--- src/rtl/vga_timing_gen.sv ---
// VGA raster timing generator: beam position counters, registered sync/blanking
// decode aligned with x/y, line/frame start strobes and a completed-frame counter.
module vga_timing_gen #(
    parameter int unsigned H_DISPLAY = 640,
    parameter int unsigned H_FRONT   = 16,
    parameter int unsigned H_SYNC    = 96,
    parameter int unsigned H_BACK    = 48,
    parameter int unsigned V_DISPLAY = 480,
    parameter int unsigned V_FRONT   = 10,
    parameter int unsigned V_SYNC    = 2,
    parameter int unsigned V_BACK    = 33,
    parameter logic        SYNC_POL  = 1'b0
) (
    input  logic       clk,
    input  logic       reset,
    input  logic       pix_en,
    output logic [9:0] x,
    output logic [9:0] y,
    output logic       hsync,
    output logic       vsync,
    output logic       display_on,
    output logic       line_start,
    output logic       frame_start,
    output logic [7:0] frame_count
);

    localparam int unsigned H_TOTAL = H_DISPLAY + H_FRONT + H_SYNC + H_BACK;
    localparam int unsigned V_TOTAL = V_DISPLAY + V_FRONT + V_SYNC + V_BACK;

    localparam logic [9:0]  H_LAST   = 10'(H_TOTAL - 1);
    localparam logic [9:0]  V_LAST   = 10'(V_TOTAL - 1);
    // Window bounds are 11 bits so an end bound equal to 1024 still compares correctly.
    localparam logic [10:0] HS_START = 11'(H_DISPLAY + H_FRONT);
    localparam logic [10:0] HS_END   = 11'(H_DISPLAY + H_FRONT + H_SYNC);
    localparam logic [10:0] VS_START = 11'(V_DISPLAY + V_FRONT);
    localparam logic [10:0] VS_END   = 11'(V_DISPLAY + V_FRONT + V_SYNC);
    localparam logic [10:0] H_VIS    = 11'(H_DISPLAY);
    localparam logic [10:0] V_VIS    = 11'(V_DISPLAY);

    logic [9:0] x_q, x_d;
    logic [9:0] y_q, y_d;
    logic [7:0] fc_q, fc_d;
    logic       hs_q, hs_d;
    logic       vs_q, vs_d;
    logic       de_q, de_d;
    logic       ls_q, ls_d;
    logic       fs_q, fs_d;
    logic       x_wrap_s;
    logic       y_last_s;

    // Next beam position, strobes and sync/blank decode of that next position.
    always_comb begin
        x_d      = x_q;
        y_d      = y_q;
        fc_d     = fc_q;
        ls_d     = 1'b0;
        fs_d     = 1'b0;
        x_wrap_s = (x_q == H_LAST);
        y_last_s = (y_q == V_LAST);

        if (pix_en) begin
            if (x_wrap_s) begin
                x_d  = 10'd0;
                ls_d = 1'b1;
                if (y_last_s) begin
                    y_d  = 10'd0;
                    fc_d = fc_q + 8'd1;
                    fs_d = 1'b1;
                end else begin
                    y_d = y_q + 10'd1;
                end
            end else begin
                x_d = x_q + 10'd1;
            end
        end else begin
            x_d = x_q;
        end

        if (({1'b0, x_d} >= HS_START) && ({1'b0, x_d} < HS_END)) begin
            hs_d = SYNC_POL;
        end else begin
            hs_d = ~SYNC_POL;
        end

        if (({1'b0, y_d} >= VS_START) && ({1'b0, y_d} < VS_END)) begin
            vs_d = SYNC_POL;
        end else begin
            vs_d = ~SYNC_POL;
        end

        de_d = ({1'b0, x_d} < H_VIS) && ({1'b0, y_d} < V_VIS);
    end

    // State and output registers; reset parks the beam at the visible origin.
    always_ff @(posedge clk) begin
        if (reset) begin
            x_q  <= 10'd0;
            y_q  <= 10'd0;
            fc_q <= 8'd0;
            hs_q <= ~SYNC_POL;
            vs_q <= ~SYNC_POL;
            de_q <= 1'b1;
            ls_q <= 1'b0;
            fs_q <= 1'b0;
        end else begin
            x_q  <= x_d;
            y_q  <= y_d;
            fc_q <= fc_d;
            hs_q <= hs_d;
            vs_q <= vs_d;
            de_q <= de_d;
            ls_q <= ls_d;
            fs_q <= fs_d;
        end
    end

    assign x           = x_q;
    assign y           = y_q;
    assign frame_count = fc_q;
    assign hsync       = hs_q;
    assign vsync       = vs_q;
    assign display_on  = de_q;
    assign line_start  = ls_q;
    assign frame_start = fs_q;

endmodule

--- config.mk ---
export PLATFORM = asap7
export DESIGN_NAME = vga_timing_gen
export DESIGN_NICKNAME = d
export VERILOG_FILES = /design/src/rtl/vga_timing_gen.sv
export SDC_FILE = /design/constraint.sdc
export NUM_CORES = 1
export LEC_CHECK = 0
export BUFFER_PORTS_ARGS = -buffer_cell BUFx2_ASAP7_75t_R
export CAP_MARGIN = 10
export CORE_MARGIN = 1
export CORE_UTILIZATION = 60
export CORNER = BC
export CTS_CLUSTER_SIZE = 24
export DETAILED_ROUTE_END_ITERATION = 8
export PLACE_DENSITY = 0.86
export SETUP_SLACK_MARGIN = 30.0
export SYNTH_ARGS = -nofsm -noshare
export SYNTH_HDL_FRONTEND = slang
export SYNTH_SLANG_ARGS = --single-unit
export TNS_END_PERCENT = 10
--- constraint.sdc ---
# times in ps, capacitances in fF
create_clock -name clk -period 550 [get_ports clk]
set_clock_uncertainty 5 [all_clocks]
set_input_delay 82.5 -clock clk [delete_from_list [all_inputs] [get_ports clk]]
set_output_delay 82.5 -clock clk [all_outputs]
set_load 3 [all_outputs]
* After elaboration in Yosys (flattened, before gate mapping)
Index checks and enable logic that the tools add are counted.
** Storage, ports and cells
- Register bits after elaboration :: 33
- Latch bits :: 0
- Memory bits (writable) :: 0
- ROM bits :: 0
- Output and inout port bits :: 33
- Word-level logic and storage cells :: 36
- Memories :: 0
** Operators by class
- Add/sub/neg operators :: 3
- Multipliers :: 0
- Div/mod/pow operators :: 0
- Magnitude comparators :: 6
- Equality and inequality tests :: 2
- Shifts and indexed selects :: 0
- Mux-type cells :: 9
- Bitwise operators :: 2
- Reduce and logical (&&, ||, !) cells :: 6
** Operators by type and width (number)
- two-way mux 10 bit :: 5
- adder 10 x 1 -> 10 bit (second input constant) :: 2
- == test 10 bit (second input constant) :: 2
- less-than comparator 10 bit (second input constant) :: 2
- less-than comparator 10 x 9 -> 1 bit (second input constant) :: 2
- greater-or-equal comparator 10 bit (second input constant) :: 1
- greater-or-equal comparator 10 x 9 -> 1 bit (second input constant) :: 1
- adder 8 x 1 -> 8 bit (second input constant) :: 1
- two-way mux 1 bit :: 4
- logical AND 1 bit :: 3
- AND reduction 3 bit :: 1
- OR reduction 3 bit :: 1
- NOT 1 bit :: 2
- OR reduction 2 bit :: 1

* Depth between registers and ports, before layout
Gate-level depths: netlist of the first run.
- Word-level depth :: 7
- Mapped depth :: 7
- Mapped depth without buffers :: 6

* Least setup slack after synthesis of the first run
Ideal clock, no wire load.
- Path type :: input to register
- Start point :: input pix_en
- End point :: register vs_q (netlist: vsync)
- Data arrival time :: 256.9 ps
- Data required time :: 533.9 ps
- Path slack :: 277.0 ps
- Cell stages on the path :: 7
- Cells stage by stage :: INVx1 -> OR5x2 -> BUFx6f -> OR4x1 -> OA21x2 -> OR5x1 -> OR5x1
** On the way
- Word-level cells in the longest chain between the ends :: 4
** Ends and longest elaborated chain
- from (decl) :: line 16 : input logic pix_en,
- two-way mux 10 bit * :: line 61 : if (pix_en) begin
- greater-or-equal comparator 10 x 9 -> 1 bit / less-than comparator 10 x 9 -> 1 bit (equally long branches) :: line 85 : if (({1'b0, y_d} >= VS_START) && ({1'b0, y_d} < VS_END)) begin
- logical AND 1 bit * :: line 85
- two-way mux 1 bit * :: line 85
- to (signal assigned) :: line 101 : vs_q <= ~SYNC_POL;
- to (signal assigned) :: line 110 : vs_q <= vs_d;
- to (decl) :: line 44 : logic vs_q, vs_d;
Mark *: on every way between the ends. The rest lies on a longest branch, timed or not.
A chain may end at the register's enable or synchronous reset.

* Worst setup path in the final report of the first run
Same ends and word-level chain as after synthesis.

==> run summary, run 1 <==
Cell Chain, Critical Path: BUFx2, INVx1, OR5x2, OR4x1, OA21x2, OR5x1, OR5x1
Syn avg cell area: 0.125 um^2
Resize count post-CTS: 0
CP peak stage delay: 57 ps
Overall die area: 69.4 um^2
R2R setup slack: 309 ps
Slew Viols, Final: 0
H-tree levels: 2
Seq/Total Area, Yosys: 40.0%
R2R depth: 6
First-pass GRT wire length: 633 um
Final WS setup: 299 ps
Synth area leaders: DFFHQNx1 (40%), XNOR2x2 (7.3%), INVx1 (6.2%)
Leak: 18.0 nW
I/O pin count: 36
Crit path max-delay family: simple AND/OR/NAND/NOR gates
Die height: 8.33 um
Worst hold slack: 43.5 ps
FF-to-FF Start: x[7]
Total gr overflow: 0
Starting Density: 61.8%
Rows: 23
Skew-Pair Late Insertion Delay: 37 ps
Worst slack at placement: 254 ps
Critical Path RT: 581 ps
Post-synth ARST share: 0%
Synth unique cells: 29
Design Power: 0.161 mW
Final period util: 45.6%
DRC Markers: 0
Post-DP HPWL: 294 um
Final GP Congestion: 0.521
RSZ-0062 raised after global routing: no
Clk buf depth: 2
Largest net degree at the start of global routing: 23
Status: finished clean
Hold buffers post-CTS: 0
Drt wl/cell: 1.43 um
Mapped Area: 24.0 um^2
CTS tree: done
Top FF cell, synth: DFFHQNx1
Critical Path Source Type: input pin
Capture point of the worst reg-to-reg path: vsync
Pwr per Cell Area: 5710 nW/um^2
Final wirelength: 391 um
Post-layout nets: 229
PortBufs: 35
Worst Hold End: frame_count[7]
Synth Net Count: 195
Count leader, synth: INVx1
CTS root buf: BUFx2
Vias in the first global route: 1,552
Tot GR Track Use: 7.22%
Share of post-route cells with drive strength above 1: 36.6%
Antenna-violating nets left: 0
Hold path depth: 2
Endpoint type of the worst setup path: flip-flop
Final setup vio count: 0
Detailed Route Iter0 Violations: 19
Most numerous cell on the critical path: OR5x1
Final hold vios: 0
Post-Syn Instances: 192
Clock-pin slew on the worst setup and hold paths: 23 ps
Worst slew pin tran: 115 ps
Via density: 6.18
Antenna cells: 0
Setup TNS: 0 ps
Synth area leader: DFFHQNx1
Worst Hold Launch: frame_count[7]
Rel. slew slack: 64.1%
CTS buffer count: 5
Drt pass-1 iters: 3
CP max FO: 13
Slowest cell on the critical path: OR5x2
Final Critical Period: 251 ps
Worst vdd rail ir drop: 0.00220 V
Setup Crit Path Kind: in2reg
Yosys reg bits: 33
Worst EP arrival: 282 ps
Clock sink count: 33
Buffer and inverter count on the worst path: 2
Fmax: 3990 MHz
Area grow syn2layout: 16.9%
Area share of the largest cell type after synthesis: 40.0%
Setup Fix Bufs, Post-CTS: 0
Die X-Extent: 8.33 um
Commonest cells in the netlist: INVx1 (34), DFFHQNx1 (33), AND3x1 (15)
CORE AREA: 38.9 um^2
Worst hold path type: reg2reg
Max Cap Viol: 0
Vias: 1,688
Ys Warns: 1
Post-layout util: 72.3%
registers in the layout, summed over array words and instances, names as in the netlist:
name and cells:
x 10, frame_count 8, hsync 1, display_on 1, line_start 1, frame_start 1, vsync 1, y 10
metrics by stage:
stage | instance area, um^2 | instances
floorplan | 24.0 | 192
global placement | 27.3 | 265
detailed placement | 27.3 | 265
CTS | 28.1 | 273
global route | 28.1 | 273
finish | 28.1 | 273
placed cells by master, fill, tap and decap left out:
master / n
NAND2x1: 12
AO21x1: 8
OR5x2: 1
XNOR2x2: 11
OR3x4: 1
AND4x2: 1
BUFx4f: 2
AND3x1: 15
OR4x2: 1
OR4x1: 5
OR3x1: 9
AO31x2: 1
OA21x2: 2
AND2x2: 13
NAND3x1: 2
OAI21x1: 4
AOI21x1: 1
AND4x1: 3
OA211x2: 2
BUFx12: 1
OA31x2: 1
OR2x2: 4
BUFx2: 40
NOR3x1: 2
DFFHQNx1: 33
OR5x1: 6
INVx2: 2
NOR2x1: 8
INVx1: 34
AND5x1: 2
how the worst max path moves through the flow:
stage                start    end  slack (ps)  cells after the start
finish              pix_en  vsync         299                      7
global route        pix_en  vsync         299                      7
CTS                 pix_en  vsync         301                      7
detailed placement  pix_en  vsync         254                      7
global placement    pix_en  vsync         257                      7
floorplan           pix_en  vsync         277                      7
report_power, final:
part / switching [mW] / internal (mW) / total (mW)
combinational: 0.00332 / 0.00230 / 0.00564
clock: 0.0307 / 0.0331 / 0.0639
sequential: 0.000665 / 0.0904 / 0.0911
total: 0.0347 / 0.126 / 0.161
tightest hold or removal path: stages (launching register included):
cell and delay [ps]:
DFFHQNx1 43, NAND2x1 7, AND3x1 12
routing by layer:
layer | vias to the layer above | track usage, % | wire length, um | share of wire, %
M1 | 698 | - | - | -
M2 | 877 | 15.7 | 158 | 40
M3 | 88 | 13.3 | 174 | 45
M4 | 25 | 3.09 | 42 | 11
M5 | 0 | 3.62 | 16 | 4.1
M6 | 0 | 0 | 0 | 0
M7 | - | 0 | 0 | 0
cell type report:
cell class / instances / area (um^2)
Multi-Input combinational cell: 115 / 12.2
Fill cell: 206 / 10.8
Sequential cell: 33 / 9.62
Timing Repair Buffer: 35 / 2.55
Inverter: 36 / 1.60
Tap cell: 46 / 1.34
Clock buffer: 8 / 0.831
cells by family (layout without fill, tap and decap cells):
kind of cell	Yosys count	in the layout	synth area share (%)
simple gates	85	85	34.2
flops	33	33	40.0
compound gates	19	19	9.04
buf+inv	44	79	9.40
xor+xnor	11	11	7.34
No activity file was read; power rests on OpenSTA's default activity.
==> run 2, diff against run 1 <==
--- a/config.mk
+++ b/config.mk
@@ -5,14 +5,15 @@
 export SDC_FILE = /design/constraint.sdc
 export NUM_CORES = 1
 export LEC_CHECK = 0
+export ABC_AREA = 1
 export BUFFER_PORTS_ARGS = -buffer_cell BUFx2_ASAP7_75t_R
 export CAP_MARGIN = 10
 export CORE_MARGIN = 1
-export CORE_UTILIZATION = 60
+export CORE_UTILIZATION = 51
 export CORNER = BC
 export CTS_CLUSTER_SIZE = 24
 export DETAILED_ROUTE_END_ITERATION = 8
-export PLACE_DENSITY = 0.86
+export PLACE_DENSITY = 0.78
 export SETUP_SLACK_MARGIN = 30.0
 export SYNTH_ARGS = -nofsm -noshare
 export SYNTH_HDL_FRONTEND = slang
==> constraint.sdc (replaced) <==
# times in ps, capacitances in fF
create_clock -name clk -period 230 [get_ports clk]
set_clock_uncertainty 5 [all_clocks]
set_input_delay 34.5 -clock clk [delete_from_list [all_inputs] [get_ports clk]]
set_output_delay 34.5 -clock clk [all_outputs]
set_load 3 [all_outputs]
==> run summary, run 2 <==
Overall die area: 85.9 um^2
Count leader, synth: INVx1
R2R depth: 9
Synth area leader: DFFHQNx1
Die X-Extent: 9.27 um
Commonest non-fill, non-tap cell in the layout: INVx1
Synth area leaders: DFFHQNx1 (36%), NOR2x1 (10%), INVx1 (6.8%)
Skew-Pair Late Insertion Delay: 36 ps
Die height: 9.27 um
Final hold vios: 0
Sequential share of power: 60.2%
Pwr per Cell Area: 10,700 nW/um^2
Share of post-route cells with drive strength above 1: 39.2%
Top FF cell, synth: DFFHQNx1
Starting Density: 53.1%
Post-layout nets: 282
CTS buffer count: 5
Critical Path Source Type: flip-flop
Dpl cell area: 31.3 um^2
Hold buffers post-CTS: 0
PortBufs: 35
CORE AREA: 50.8 um^2
Worst hold path type: in2reg
Capture point of the worst reg-to-reg path: display_on
Worst vdd rail ir drop: 0.00250 V
Drt pass-1 iters: 3
Rel. slew slack: 80.3%
Antenna cells: 0
Tot GR Track Use: 7.00%
Slew Viols, Final: 0
Clk pwr share: 35.3%
R2R setup slack: 27 ps
WL M2: 170 um
Clock sink count: 33
Setup TNS: 0 ps
Critical Path RT: 252 ps
Total gr overflow: 0
Post-Syn Instances: 221
WL M4: 42 um
Fmax: 4930 MHz
Commonest cells in the netlist: INVx1 (42), DFFHQNx1 (33), NOR2x1 (32)
First-pass GRT wire length: 781 um
Final period util: 88.3%
Leak: 22.3 nW
Rows: 26
Worst EP arrival: 225 ps
Critical path startpoint: x[1]
DRC Markers: 0
Final Instance Area: 33.5 um^2
CTS root buf: BUFx2
Most frequent cells in the layout: INVx1 (41), BUFx2 (40), NOR2x1 (31)
Vias: 1,893
Detailed Route Iter0 Violations: 21
Area grow syn2layout: 24.3%
Clock-pin slew on the worst setup and hold paths: 21 ps
Final Critical Period: 203 ps
Post-DP HPWL: 356 um
CP max FO: 4
Vias in the first global route: 1,815
Sw Share: 22.0%
H-tree levels: 2
Mapped Area: 27.0 um^2
Ys Warns: 1
Final GP Congestion: 0.511
Final std cells w/o fill: 330
I/O pin count: 36
Status: finished clean
Clk buf depth: 2
Max Cap Viol: 0
Setup Crit Path Kind: reg2reg
Endpoint type of the worst setup path: flip-flop
Area share of the largest cell type after synthesis: 35.7%
Logic pwr share: 4.5%
Final wirelength: 457 um
Drt wl/cell: 1.38 um
CTS tree: done
Dpl cells: 311
Via density: 5.74
RSZ-0062 raised after global routing: yes
Antenna-violating nets left: 0
Synth Net Count: 224
Final setup vio count: 0
Largest net degree at the start of global routing: 12
Design Power: 0.360 mW
P_int: 0.281 mW
Worst slew pin tran: 63.0 ps
Yosys reg bits: 33
Worst hold slack: 12.0 ps
M3 wire len: 226 um
Synth unique cells: 25
Syn avg cell area: 0.122 um^2
NetSw: 0.0794 mW
FF-to-FF Start: x[1]
Post-synth ARST share: 0%
CP Capture Point: display_on
Seq/Total Area, Yosys: 35.7%
[run 2: changes by cell type in the layout (fill, tap and decap cells not counted), sizes merged, moves of 9 or more]
cell   delta
BUF      +17
INV       +9
NAND2    +11
NOR2     +28
OR3       -9
XNOR2    -11
[run 2: cells by family (layout without fill, tap and decap cells)]
group	Yosys count	count (layout)	synth area share [%]
AO/OA/AOI/OAI	27	27	10.5
XOR/XNOR	8	8	4.76
buffers and inverters	48	105	8.65
flip-flops	33	33	35.7
AND/OR/NAND/NOR	105	105	40.4
[run 2: layer usage]
layer	track usage, %	up-vias	part of all wire, %
M7	0	-	0
M3	13.7	93	49
M4	2.69	26	9.2
M2	15.0	983	37
M5	2.76	0	3.7
M6	0	0	0
M1	-	791	-
[run 2: cell type report]
cell class                      instances  area, um^2
Clock buffer                            6       0.598
Fill cell                             272        17.3
Inverter                               45        2.13
Multi-Input combinational cell        140        15.3
Sequential cell                        33        9.68
Tap cell                               52        1.52
Timing Repair Buffer                   54        4.27
[run 2: critical path: stages (launching register included)]
cell	delay, ps
DFFHQNx1	43
NOR2x1	22
NAND2x1	23
NOR2x2	15
BUFx6f	18
NAND3x2	14
NOR3x1	17
OAI21x1	17
NAND3x1	10
OAI21x1	9
[run 2: how the worst min path moves through the flow]
| stage | start | cells past startpoint | slack [ps] | end |
|---|---|---|---|---|
| 3_5_place_dp | y[8] | 2 | 42 | y[8] |
| 4_1_cts | reset | 2 | 12 | frame_count[7] |
| 6_report | reset | 2 | 12 | frame_count[7] |
| 5_1_grt | reset | 2 | 10 | frame_count[7] |
| 2_1_floorplan | frame_count[1] | 2 | 40 | frame_count[1] |
| 3_3_place_gp | frame_count[1] | 2 | 42 | frame_count[1] |
[run 2: through the flow]
stage / setup WS [ps] / utilization [%]
final: 27.0 / 66.0
after global routing: 20.7 / 66.0
after CTS: 29.4 / 64.7
after detailed placement: 11.6 / 61.7
after global placement: 12.4 / 61.7
after floorplan: 11.7 / -
[run 2: power by group through the flow]
stage,clock (mW),sequential (mW),combinational (mW)
2_1_floorplan,0,0.226,0.0107
3_3_place_gp,0,0.226,0.0146
3_5_place_dp,0,0.226,0.0146
4_1_cts,0.128,0.217,0.0161
5_1_grt,0.136,0.217,0.0169
6_report,0.127,0.217,0.0161
[run 2: timing repair]
| action | in CTS | in global routing |
|---|---|---|
| pin swaps | 2 | 4 |
| setup buffers | 9 | 4 |
| endpoints found under the setup margin | 11 | 9 |
| gates resized for setup | 5 | 3 |
==> run 3, diff against run 2 <==
--- a/config.mk
+++ b/config.mk
@@ -13,6 +13,7 @@
 export CORNER = BC
 export CTS_CLUSTER_SIZE = 24
 export DETAILED_ROUTE_END_ITERATION = 8
+export MAX_ROUTING_LAYER = M5
 export PLACE_DENSITY = 0.78
 export SETUP_SLACK_MARGIN = 30.0
 export SYNTH_ARGS = -nofsm -noshare
==> run summary, run 3 (same netlist as run 2, synthesis figures left out) <==
CP peak stage delay: 43 ps
Final wirelength: 468 um
CTS buffer count: 5
Starting Density: 53.1%
Post-layout nets: 282
Worst vdd rail ir drop: 0.00215 V
Crit path max-delay family: simple AND/OR/NAND/NOR gates
Status: finished clean
Worst Hold Launch: reset
Share of post-route cells with drive strength above 1: 39.1%
Clock sink count: 33
Seq. cell area: 9.68 um^2
I/O pin count: 36
Antenna-violating nets left: 0
Vias in the first global route: 1,852
First-pass GRT wire length: 809 um
Overall die area: 85.9 um^2
FILL cells: 283
Cell Chain, Critical Path: NOR2x1, NAND2x1, NOR2x2, AND3x4, AND2x2, OAI21x1, NOR2x1, OAI21x1
Largest net degree at the start of global routing: 12
Die X-Extent: 9.27 um
Vias: 1,908
M3 wire len: 228 um
Commonest non-fill, non-tap cell in the layout: INVx1
Slowest cell on the critical path: DFFHQNx1
Final GP Congestion: 0.552
Final hold vios: 0
Post-DP HPWL: 361 um
Final period util: 89.3%
Total gr overflow: 0
Area grow syn2layout: 24.2%
CORE AREA: 50.8 um^2
H-tree levels: 2
Clk buf depth: 2
Skew-Pair Late Insertion Delay: 37 ps
Critical path startpoint: x[0]
Worst slew pin tran: 66.8 ps
Clock-pin slew on the worst setup and hold paths: 21 ps
Antenna cells: 0
Endpoint type of the worst setup path: flip-flop
Leak: 22.2 nW
Drt wl/cell: 1.41 um
CTS tree: done
Design Power: 0.348 mW
Multi-input logic area: 15.3 um^2
Critical Path RT: 252 ps
Slew Viols, Final: 0
Rows: 26
FF-to-FF Start: x[0]
Worst hold slack: 11.2 ps
Fmax: 4870 MHz
Rel. slew slack: 79.1%
Final WS setup: 24.7 ps
DRC Markers: 0
Via density: 5.76
Drt pass-1 iters: 3
Worst slack at placement: 11.0 ps
Buffer and inverter count on the worst path: 0
Final Critical Period: 205 ps
Tot GR Track Use: 9.48%
PortBufs: 35
Detailed Route Iter0 Violations: 20
RSZ-0062 raised after global routing: yes
Final Instance Area: 33.5 um^2
WL M4: 25 um
Final setup vio count: 0
Critical Path Source Type: flip-flop
Dpl cell area: 31.3 um^2
CTS root buf: BUFx2
WL M2: 191 um
Worst EP arrival: 227 ps
Worst hold path type: in2reg
Setup TNS: 0 ps
CP max FO: 7
Most frequent cells in the layout: INVx1 (42), BUFx2 (41), NOR2x1 (31)
Setup Crit Path Kind: reg2reg
Max Cap Viol: 0
Pwr per Cell Area: 10,400 nW/um^2
Die height: 9.27 um
## run 3: worst reg2reg max path, stage delays in order, from the launching register on
cell and delay, ps:
DFFHQNx1 43, NOR2x1 19, NAND2x1 21, NOR2x2 21, AND3x4 29, AND2x2 16
OAI21x1 12, NOR2x1 16, OAI21x1 12
## run 3: path summary, 6_finish.rpt
path	endpoint	slack [ps]	depth (start not counted)
max	display_on	25	8
min	frame_count[7]	11	2
max reg2reg	display_on	25	8
min reg2reg	y[8]	43	2
## run 3: metrics by stage
stage	std cells	utilization [%]
floorplan	221	-
global placement	311	61.7
detailed placement	311	61.7
CTS	330	65.7
global route	331	65.9
finish	331	65.9
## run 3: repair_timing
item                                    CTS  global route
pin swaps                                13             2
resized for setup                         8             0
hold buffers                              0             0
endpoints found under the setup margin   11            14
setup buffers                            12             1
## run 3: where the power goes
group	internal (mW)	switching (mW)
logic	0.00598	0.00994
registers	0.216	0.000827
clock network	0.0453	0.0705
## run 3: layer usage
| layer | global-route usage, % | up-vias | share of wire [%] |
|---|---|---|---|
| M4 | 1.65 | 30 | 5.3 |
| M6 | - | 0 | 0 |
| M7 | - | - | 0 |
| M3 | 13.8 | 89 | 49 |
| M1 | - | 792 | - |
| M2 | 16.2 | 997 | 41 |
| M5 | 3.99 | 0 | 4.9 |
## run 3: layout make-up
class,count,share of cell area [%]
clock buffers,7,1.66
inverters,45,6.32
multi-input cells,140,45.7
flip-flops and latches,33,28.9
well taps,52,4.53
repair buffers,54,12.8
